### config.mk
export PLATFORM = ihp-sg13g2
export DESIGN_NAME = lap_timer_flat
export DESIGN_NICKNAME = d
export VERILOG_FILES = /design/src/rtl/lap_timer_pkg.sv /design/src/rtl/lap_timer_if.sv /design/src/rtl/lap_timer_bcd_digit.sv /design/src/rtl/lap_timer.sv /design/src/flat_wrapper.sv
export SDC_FILE = /design/constraint.sdc
export NUM_CORES = 1
export LEC_CHECK = 0
export ABC_AREA = 1
export BUFFER_PORTS_ARGS = -buffer_cell sg13g2_buf_2
export CORE_ASPECT_RATIO = 1.1
export CORE_MARGIN = 24
export CORE_UTILIZATION = 35
export CTS_CLUSTER_SIZE = 6
export DETAILED_ROUTE_END_ITERATION = 10
export PLACE_DENSITY = 0.54
export SLEW_MARGIN = 0
export SYNTH_ARGS = -nofsm -noshare
export SYNTH_HDL_FRONTEND = slang
export SYNTH_SLANG_ARGS = --single-unit
### constraint.sdc
create_clock -name clk -period 1.55 [get_ports clk]
set_input_delay 0.155 -clock clk [delete_from_list [all_inputs] [get_ports clk]]
set_output_delay 0.155 -clock clk [all_outputs]
set_load 0.05 [all_outputs]
### src/rtl/lap_timer_pkg.sv
// Shared types and constants for the lap timer: FSM encoding, BCD digit
// geometry, digit limits and the load-value validity check.
package lap_timer_pkg;

    typedef enum logic [1:0] {
        ST_STOP = 2'd0,
        ST_RUN  = 2'd1,
        ST_DONE = 2'd2
    } state_e;

    localparam int DIGIT_W    = 4;
    localparam int TIME_W     = 24;
    localparam int NUM_DIGITS = TIME_W / DIGIT_W;

    // Tens-of-minutes/seconds roll at 5, every other digit at 9.
    localparam logic [DIGIT_W-1:0] TENS_MAX  = 4'd5;
    localparam logic [DIGIT_W-1:0] UNITS_MAX = 4'd9;

    // True when t is a legal packed BCD time {hh, mm, ss} with hh <= hr_max.
    function automatic logic bcd_time_valid(input logic [TIME_W-1:0] t, input int hr_max);
        logic ok;
        int   hrs;
        ok = 1'b1;
        for (int i = 0; i < NUM_DIGITS; i++) begin
            if (t[i*DIGIT_W +: DIGIT_W] > UNITS_MAX) ok = 1'b0;
        end
        if (t[7:4]   > TENS_MAX) ok = 1'b0;
        if (t[15:12] > TENS_MAX) ok = 1'b0;
        hrs = 10 * int'(t[23:20]) + int'(t[19:16]);
        if (hrs > hr_max) ok = 1'b0;
        return ok;
    endfunction

endpackage

### src/rtl/lap_timer_if.sv
// Control/status bundle of the lap timer. The master side drives the
// buttons and load path; the slave side (the timer) returns time and flags.
interface lap_timer_if;
    import lap_timer_pkg::*;

    logic              start_stop;
    logic              clear;
    logic              lap;
    logic              dir;
    logic              load;
    logic [TIME_W-1:0] load_val;
    logic [TIME_W-1:0] time_out;
    logic [TIME_W-1:0] lap_out;
    logic              lap_valid;
    logic              running;
    logic              expired;
    logic              wrap;

    modport master (
        output start_stop, clear, lap, dir, load, load_val,
        input  time_out, lap_out, lap_valid, running, expired, wrap
    );

    modport slave (
        input  start_stop, clear, lap, dir, load, load_val,
        output time_out, lap_out, lap_valid, running, expired, wrap
    );

endinterface

### src/rtl/lap_timer_bcd_digit.sv
// One up/down BCD digit rolling between 0 and MAX. Clear beats load beats
// count; co_o flags that this enabled step rolls over (up) or borrows (down).
module bcd_digit
    import lap_timer_pkg::*;
#(
    parameter logic [DIGIT_W-1:0] MAX = UNITS_MAX
) (
    input  logic               clk,
    input  logic               rstn,
    input  logic               clr_i,
    input  logic               ld_i,
    input  logic [DIGIT_W-1:0] ld_val_i,
    input  logic               en_i,
    input  logic               dir_i,
    output logic [DIGIT_W-1:0] q_o,
    output logic               co_o
);

    logic [DIGIT_W-1:0] q_q, q_d;

    // Next digit value: clear, then load, then one count step when enabled.
    always_comb begin
        q_d = q_q;
        if (clr_i) begin
            q_d = '0;
        end else if (ld_i) begin
            q_d = ld_val_i;
        end else if (en_i) begin
            if (dir_i) q_d = (q_q == '0)  ? MAX : q_q - 4'd1;
            else       q_d = (q_q == MAX) ? '0  : q_q + 4'd1;
        end
    end

    // Digit register.
    always_ff @(posedge clk or negedge rstn) begin
        if (!rstn) q_q <= '0;
        else       q_q <= q_d;
    end

    assign q_o  = q_q;
    assign co_o = en_i & (dir_i ? (q_q == '0) : (q_q == MAX));

endmodule

### src/rtl/lap_timer.sv
// Stopwatch / countdown timer in packed BCD hh:mm:ss with split capture.
// Button inputs are edge-detected; the time is a ripple chain of BCD digits
// advanced by a prescaled tick while running.
module lap_timer
    import lap_timer_pkg::*;
#(
    parameter int TICK_DIV = 1,
    parameter int HR_MAX   = 99
) (
    input  logic        clk,
    input  logic        rstn,
    lap_timer_if.slave  tmr
);

    localparam int                PW         = (TICK_DIV > 1) ? $clog2(TICK_DIV) : 1;
    localparam logic [PW-1:0]     PRESC_LAST = PW'(TICK_DIV - 1);
    localparam logic [7:0]        HR_MAX_BCD = 8'(((HR_MAX / 10) << 4) | (HR_MAX % 10));
    localparam logic [TIME_W-1:0] TIME_MAX   = {HR_MAX_BCD, 16'h5959};

    // Button edge detect: bit 0 start_stop, bit 1 clear, bit 2 lap.
    logic [2:0] btn_raw, s0_q, s1_q, btn_edge;
    logic       start_e, clr_e, lap_e;

    state_e            state_q, state_d;
    logic              dir_q;
    logic [PW-1:0]     presc_q, presc_d;
    logic [TIME_W-1:0] time_w;
    logic [TIME_W-1:0] lap_q;
    logic              lap_valid_q;
    logic              wrap_q;

    logic tick, load_ok, run_go, up_wrap, down_done;
    logic [NUM_DIGITS-1:0] en_w;
    logic top_carry_unused;

    assign btn_raw  = {tmr.lap, tmr.clear, tmr.start_stop};
    assign btn_edge = ~s1_q & s0_q;
    assign start_e  = btn_edge[0];
    assign clr_e    = btn_edge[1];
    assign lap_e    = btn_edge[2];

    // Two-flop shift per button; an edge is a fresh 0->1 in the pair.
    always_ff @(posedge clk or negedge rstn) begin
        if (!rstn) begin
            s0_q <= '0;
            s1_q <= '0;
        end else begin
            s0_q <= btn_raw;
            s1_q <= s0_q;
        end
    end

    assign tick      = (state_q == ST_RUN) && (presc_q == PRESC_LAST);
    assign load_ok   = tmr.load && !clr_e && (state_q != ST_RUN)
                       && bcd_time_valid(tmr.load_val, HR_MAX);
    // A countdown from zero would expire immediately, so that start is ignored.
    assign run_go    = start_e && !clr_e && !load_ok && (state_q == ST_STOP)
                       && !(tmr.dir && (time_w == '0));
    assign up_wrap   = tick && !dir_q && (time_w == TIME_MAX);
    assign down_done = tick && dir_q && (time_w == TIME_W'(1));

    // FSM state register.
    always_ff @(posedge clk or negedge rstn) begin
        if (!rstn) state_q <= ST_STOP;
        else       state_q <= state_d;
    end

    // FSM next state: clear, then load, then start toggle, then countdown expiry.
    always_comb begin
        state_d = state_q;
        if (clr_e || load_ok) begin
            state_d = ST_STOP;
        end else if (start_e) begin
            case (state_q)
                ST_STOP: if (run_go) state_d = ST_RUN;
                ST_RUN:  state_d = ST_STOP;
                default: state_d = ST_STOP;
            endcase
        end else if (down_done) begin
            state_d = ST_DONE;
        end
    end

    // FSM outputs decoded from the registered state.
    always_comb begin
        tmr.running = (state_q == ST_RUN);
        tmr.expired = (state_q == ST_DONE);
    end

    // Count direction is frozen for the whole run at the moment it starts.
    always_ff @(posedge clk or negedge rstn) begin
        if (!rstn)       dir_q <= 1'b0;
        else if (run_go) dir_q <= tmr.dir;
    end

    // Prescaler: advances only while running, zeroed by clear or load.
    always_comb begin
        presc_d = presc_q;
        if (clr_e || load_ok)       presc_d = '0;
        else if (state_q == ST_RUN) presc_d = tick ? '0 : presc_q + 1'b1;
    end

    // Prescaler register.
    always_ff @(posedge clk or negedge rstn) begin
        if (!rstn) presc_q <= '0;
        else       presc_q <= presc_d;
    end

    // Digit chain, seconds units first. The hour limit spans two digits, so
    // the full-scale rollover is a top-level clear rather than a digit carry.
    assign en_w[0] = tick;

    for (genvar g = 0; g < NUM_DIGITS; g++) begin : g_dig
        logic [DIGIT_W-1:0] q_w;
        logic               co_w;

        bcd_digit #(
            .MAX ((g == 1 || g == 3) ? TENS_MAX : UNITS_MAX)
        ) u_digit (
            .clk      (clk),
            .rstn     (rstn),
            .clr_i    (clr_e | up_wrap),
            .ld_i     (load_ok),
            .ld_val_i (tmr.load_val[g*DIGIT_W +: DIGIT_W]),
            .en_i     (en_w[g]),
            .dir_i    (dir_q),
            .q_o      (q_w),
            .co_o     (co_w)
        );

        assign time_w[g*DIGIT_W +: DIGIT_W] = q_w;

        if (g < NUM_DIGITS - 1) begin : g_carry
            assign en_w[g+1] = co_w;
        end else begin : g_top
            assign top_carry_unused = co_w;
        end
    end

    // Split capture takes the registered (pre-tick) time; clear drops it.
    always_ff @(posedge clk or negedge rstn) begin
        if (!rstn) begin
            lap_q       <= '0;
            lap_valid_q <= 1'b0;
        end else if (clr_e) begin
            lap_valid_q <= 1'b0;
        end else if (lap_e) begin
            lap_q       <= time_w;
            lap_valid_q <= 1'b1;
        end
    end

    // Single-cycle rollover pulse for up counts.
    always_ff @(posedge clk or negedge rstn) begin
        if (!rstn) wrap_q <= 1'b0;
        else       wrap_q <= up_wrap && !clr_e;
    end

    assign tmr.time_out  = time_w;
    assign tmr.lap_out   = lap_q;
    assign tmr.lap_valid = lap_valid_q;
    assign tmr.wrap      = wrap_q;

endmodule

### src/flat_wrapper.sv
// flat-port wrapper written by rule: the top's interface ports become plain ports
module lap_timer_flat import lap_timer_pkg::*;
#(
    parameter int TICK_DIV = 1,
    parameter int HR_MAX   = 99
)
  (clk, rstn, tmr_start_stop, tmr_clear, tmr_lap, tmr_dir, tmr_load, tmr_load_val, tmr_time_out, tmr_lap_out, tmr_lap_valid, tmr_running, tmr_expired, tmr_wrap);
  lap_timer_if tmr_i ();
  input  logic clk;
  input  logic rstn;
  input wire logic [$bits(tmr_i.start_stop)-1:0] tmr_start_stop;
  input wire logic [$bits(tmr_i.clear)-1:0] tmr_clear;
  input wire logic [$bits(tmr_i.lap)-1:0] tmr_lap;
  input wire logic [$bits(tmr_i.dir)-1:0] tmr_dir;
  input wire logic [$bits(tmr_i.load)-1:0] tmr_load;
  input wire logic [$bits(tmr_i.load_val)-1:0] tmr_load_val;
  output wire logic [$bits(tmr_i.time_out)-1:0] tmr_time_out;
  output wire logic [$bits(tmr_i.lap_out)-1:0] tmr_lap_out;
  output wire logic [$bits(tmr_i.lap_valid)-1:0] tmr_lap_valid;
  output wire logic [$bits(tmr_i.running)-1:0] tmr_running;
  output wire logic [$bits(tmr_i.expired)-1:0] tmr_expired;
  output wire logic [$bits(tmr_i.wrap)-1:0] tmr_wrap;
  assign tmr_i.start_stop = tmr_start_stop;
  assign tmr_i.clear = tmr_clear;
  assign tmr_i.lap = tmr_lap;
  assign tmr_i.dir = tmr_dir;
  assign tmr_i.load = tmr_load;
  assign tmr_i.load_val = tmr_load_val;
  assign tmr_time_out = tmr_i.time_out;
  assign tmr_lap_out = tmr_i.lap_out;
  assign tmr_lap_valid = tmr_i.lap_valid;
  assign tmr_running = tmr_i.running;
  assign tmr_expired = tmr_i.expired;
  assign tmr_wrap = tmr_i.wrap;
  lap_timer #(.TICK_DIV(TICK_DIV), .HR_MAX(HR_MAX)) u_core (.clk(clk), .rstn(rstn), .tmr(tmr_i));
endmodule
# Yosys cells after proc, flatten, opt, wreduce, memory -nomap -nowiden
# Cells that the tools add are included.
# word_totals
reg_bits	60
word_cells	158
out_inout_bits	52
inputBits	31
# classes
eq_ne	12
n_mux	60
n_addsub	14
multipliers	1
order_cmp	9
bitwise	10
n_reduce_logical	38
# ops
operator	count
$mux W4	36
$add A32 B5 Y32	1
$gt A32 B8 Y1 const B	1
$add A4 B1 Y4 const B	6
$eq A24 B1 Y1 const B	1
$eq A24 B24 Y1 const B	1
$gt A4 B4 Y1 const B	6
$logic_not A24 Y1	1
$logic_not A4 Y1	6
$sub A4 B1 Y4 const B	6
$reduce_bool A3 Y1	7
$mux W1	19
$eq A4 B4 Y1 const B	4
$logic_and A1 B1 Y1	14
$mux W2	5
$eq A4 B3 Y1 const B	2
$gt A4 B3 Y1 const B	2
$mul A3 B4 Y7 const A	1
$and A1 B1 Y1	5
$logic_not A1 Y1	4
$ne A4 B4 Y1 const B	1
$reduce_and A2 Y1	2
$reduce_bool A2 Y1	2
$and A3 B3 Y3	1
other kinds (9)	10

# Longest topological paths before layout
# depth
depth_word	19
mapped_depth	13

# Modules after synthesis
# From an unflattened synthesis, not the netlist that was laid out.
# unflattened
cells_unflattened	509
hier_area_um2	6947.0
# by_module_without_submodules
module	n_inst	cells_each	area_per_inst_um2
lap_timer	1	165	3046.4
bcd_digit at u_core.g_dig[0].u_digit ...	4	56	640.4
bcd_digit at u_core.g_dig[1].u_digit ...	2	60	669.5

# Worst setup path before layout
# No wires, ideal clock.
# synth_path
path_type	register to register
from	reg u_core.state_q[0]
to	reg u_core.g_dig[5].u_digit.q_q[2]
t_required_ns	1.430
setup_time_ns	0.120
arrival_time_ns	1.357
path_slack_ns	0.074
stages_incl_launch_ff	13
period_less_slack_ns	1.476
path_cell_list	dfrbpq_1 inv_1 nor2_1 nor2_1 nand2_1 nor2_1 nand2_2 nand2_2 nor2b_2 buf_4 buf_4 nand3_1 nand2_1
# synth_between
elab_chain_len	8
# synth_rtl
element	line_no	source
from (decl)	lap_timer.sv:24	state_e state_q, state_d;
from (signal assigned)	lap_timer.sv:65	else state_q <= state_d;
$eq A2 B1 Y1 (*)	-	
net tmr_running	flat_wrapper.sv:20	output wire logic [$bits(tmr_i.running)-1:0] tmr_running;
$logic_and A1 B1 Y1 (*)	lap_timer.sv:53	assign tick = (state_q == ST_RUN) && (presc_q == PRESC_LAST);
$and A1 B1 Y1 (5 in a row)	lap_timer_bcd_digit.sv:41	assign co_o = en_i & (dir_i ? (q_q == '0) : (q_q == MAX));
$reduce_bool A3 Y1 (no line)	-	
to (signal assigned)	lap_timer_bcd_digit.sv:37	else q_q <= q_d;
to (decl)	lap_timer_bcd_digit.sv:19	logic [DIGIT_W-1:0] q_q, q_d;
# The timed path passes the listed nets; every way through them passes the cells marked *.
# A chain may end at the register's enable or synchronous reset.

# Worst setup path in the final report
# layout_path
from	reg u_core.g_dig[0].u_digit.q_q[1]
to	reg u_core.g_dig[2].u_digit.q_q[2]
# layout_between
elab_chain_len	5
# layout_rtl
element	line_no
from (decl)	lap_timer_bcd_digit.sv:19
from (signal assigned)	lap_timer_bcd_digit.sv:37
$eq A4 B4 Y1 / $logic_not A4 Y1 (equally long branches)	lap_timer_bcd_digit.sv:41
$mux W1	lap_timer_bcd_digit.sv:41
$and A1 B1 Y1 (2 in a row)	lap_timer_bcd_digit.sv:41
$reduce_bool A3 Y1 (no line)	-
to (signal assigned)	lap_timer_bcd_digit.sv:37
to (decl)	lap_timer_bcd_digit.sv:19
# Parallel ways exist; a longest one is shown, timed or not.

==> results.json <==
{
  "critical_path.startpoint_type": "register",
  "worst_ep_arrival_ns": 1.59,
  "tritoncts_clock_tree": "done",
  "route.detailed.drc": 0,
  "floorplan.core_area_um2": 18400,
  "vias_per_cell": 5.71,
  "final_period_minus_worst_setup_slack_ns": 1.41,
  "grt_antenna_before_repair": 0,
  "hold_path_class": "input port to register",
  "numClockSinks": 60,
  "detail_route.iter0.violations": 142,
  "worst-slew-pin-transition_ns": 0.273,
  "antenna_violating_nets_post_route": 0,
  "tapcell.inserted": 0,
  "layout_worst_path_cycle_share_pct": 91.2,
  "p_switching_uw": 2190,
  "globalRouteOverflowTotal": 0,
  "slowest_stage_delay_cp_ns": 0.24,
  "first_global_vias": 3745,
  "timing.setup.critical_path_class": "register to register",
  "drt_pre_antenna_iters": 4,
  "fanout_violations": 1,
  "synthesis.area_per_instance_um2": 13.3,
  "finalHoldViolations": 0,
  "p_leak_uw": 0.668,
  "grt_setup_unrepaired": "false",
  "routabilityCongestion": 0.498,
  "timing.clock.skew_ns": 0.00288,
  "num-nets-final": 668,
  "synth_largest_type_area_fraction_pct": 43.9,
  "grt_start_max_net_pins": 17,
  "worstPathCellList": "inv_1 > nand2_1 > nor2_1 > nand2_1 > nor2_1 > nand2_1 > nor2b_2 > buf_1 > nand2_1 > nand3b_1 > nand2_1",
  "placement.io_buffers": 82,
  "grtUsageTotal_pct": 6.43,
  "clock_slew_seen_by_the_registers_of_the_worst_setup_and_hold_paths_ns": 0.03,
  "h-tree-depth": 4,
  "violations": "fanout limit",
  "post_synthesis_cell_count": 505,
  "synth.largest_area_cell": "dfrbpq_1",
  "totalNegativeSetupSlack_ns": 0,
  "n_antenna_cell": 0,
  "design_area_um2": 8390,
  "cts_buffers": 17,
  "count_of_final_setup_violators": 0,
  "drt_wl_total_mm": 16.1,
  "synth_seq_cells": 60,
  "setup_slack_ns": 0.136,
  "seq_power_share_pct": 39.7,
  "finalPower_uw": 6990,
  "critical_path.slowest_cell": "dfrbpq_1",
  "internal_portion_of_total_power_uw": 4800,
  "initial_utilization_pct": 36.4,
  "synth_commonest_cells": "132 x nand2_1, 60 x dfrbpq_1, 58 x o21ai_1",
  "synth-seq-area-share_pct": 43.9,
  "dr_total_vias": 3647,
  "peakVddDrop_uv": 15700,
  "syn-num-nets": 536,
  "areaGrowthSynthToFinish_pct": 25.4,
  "post_synth_num_cell_types": 25,
  "row_count": 37,
  "syn-cell-area_um2": 6690,
  "wl_per_cell_um": 25.2,
  "die_h_um": 193,
  "die_width_um": 180,
  "clock.fmax_mhz": 707,
  "netlist_top_cells_area": "dfrbpq_1 44%, nand2_1 14%, o21ai_1 7.9%, nand3_1 6.0%, nor2_1 5.5%",
  "drive_gt1_share_pct": 20.0,
  "clkPwrFrac_pct": 30.6,
  "clock_tree.buffer_depth": 2,
  "required_ns": 1.72,
  "outcome": "finished with violations",
  "floorplan.io_pins": 83,
  "cts-root-buf": "buf_8",
  "placed_area_um2": 7540,
  "switching_share_pct": 31.3,
  "post-synth-top-count-cell": "nand2_1",
  "critPathMaxFanout": 6,
  "most_used_flip_flop_cell_after_synthesis": "dfrbpq_1",
  "comb_power_share_pct": 29.7,
  "timing.critical_path.mode_cell": "nand2_1",
  "worst_skew_pair.late_latency_ns": 0.30,
  "setup.worst_path.end_class": "register",
  "timing.max_slew.rel_slack_pct": 89.1,
  "drv_slew": 0,
  "design.die.area_um2": 34700,
  "first_pass_grt_wire_length_mm": 24.4,
  "synth.yosys.warnings": 1,
  "power_density_nw_per_um2": 832,
  "detailed_place_hpwl_mm": 13.1,
  "worst_hold_slack_ns": 0.0903,
  "drv.max_cap_violation_count": 0,
  "dpl_worst_slack_ns": 0.108
}
-- registers in the layout, indices dropped and copies added, names as in the netlist --
signal	count
u_core.state_q	2
u_core.s0_q	3
u_core.s1_q	3
u_core.g_dig.u_digit.q_o	24
u_core.tmr.lap_out	24
u_core.tmr.wrap	1
u_core.presc_q	1
u_core.dir_q	1
u_core.tmr.lap_valid	1
-- cells by family after synthesis --
| family | after synthesis | synth area share (%) |
|---|---|---|
| flops | 60 | 43.9 |
| mux | 3 | 0.813 |
| buf+inv | 69 | 7.78 |
| compound gates | 84 | 11.6 |
| simple gates | 275 | 32.9 |
| xor+xnor | 14 | 3.04 |
-- metal layers --
metal	wire length, um	track usage (%)	up-vias
Metal1	-	-	1944
Metal2	8740	16.1	1636
Metal3	7060	10.2	65
Metal4	277	0	2
Metal5	1	0	-
-- per-stage QoR --
step                std cells  util (%)
CTS                       637      45.4
global route              639      45.6
finish                    639      45.6
floorplan                 505         -
detailed placement        613      41.0
global placement          613      41.0
-- path summary, 6_finish.rpt --
path / start / end / slack [ns] / cells past startpoint
hold / removal: tmr_dir / u_core.dir_q / 0.09 / 3
min in group asynchronous: rstn / u_core.g_dig[5].u_digit.q_o[1] / 0.13 / 1
hold reg to reg: u_core.s0_q[2] / u_core.s1_q[2] / 0.21 / 0
max in group asynchronous: rstn / u_core.g_dig[1].u_digit.q_o[1] / 0.93 / 3
setup reg to reg: u_core.g_dig[0].u_digit.q_o[1] / u_core.g_dig[2].u_digit.q_o[2] / 0.14 / 11
setup / recovery: u_core.g_dig[0].u_digit.q_o[1] / u_core.g_dig[2].u_digit.q_o[2] / 0.14 / 11
-- layout by cell type, fill, tap and decap left out, types with 14 or more instances in the layout --
| master | synthesis | layout |
|---|---|---|
| nand2_1 | 132 | 132 |
| inv_1 | 44 | 46 |
| buf_2 | 3 | 90 |
| o21ai_1 | 58 | 58 |
| nor3_1 | 15 | 15 |
| dfrbpq_1 | 60 | 59 |
| xnor2_1 | 14 | 14 |
| buf_1 | 14 | 43 |
| a21oi_1 | 24 | 24 |
| nor2_1 | 51 | 50 |
| buf_16 | 1 | 16 |
| nand3_1 | 44 | 44 |
-- timing repair --
item	in CTS	in global routing
hold buffers	3	0
resized for setup	0	6
setup buffers	0	2
endpoints found under the hold margin	3	0
setup endpoints to repair	0	16
-- layout make-up --
| cell class | instances | area, um2 |
|---|---|---|
| Fill cell | 1165 | 10000 |
| Multi-Input combinational cell | 376 | 3240 |
| Sequential cell | 60 | 2940 |
| Timing Repair Buffer | 137 | 1190 |
| Clock buffer | 17 | 749 |
| Inverter | 45 | 254 |
| Clock inverter | 4 | 21.8 |
-- worst max-delay path: cells and delay by family, from the launching register on --
family | cells | cell delay [ns]
AND/OR/NAND/NOR | 9 | 0.85
buffers and inverters | 2 | 0.21
flip-flops | 1 | 0.24
-- power groups by stage --
stage / registers, uW / logic [uW] / clock network (uW)
6_report: 2770 / 2070 / 2140
5_1_grt: 2810 / 2260 / 2250
4_1_cts: 2780 / 2080 / 2180
3_5_place_dp: 2790 / 2070 / 0
3_3_place_gp: 2780 / 2070 / 0
2_1_floorplan: 3260 / 998 / 0
(Power assumes the default switching activity.)
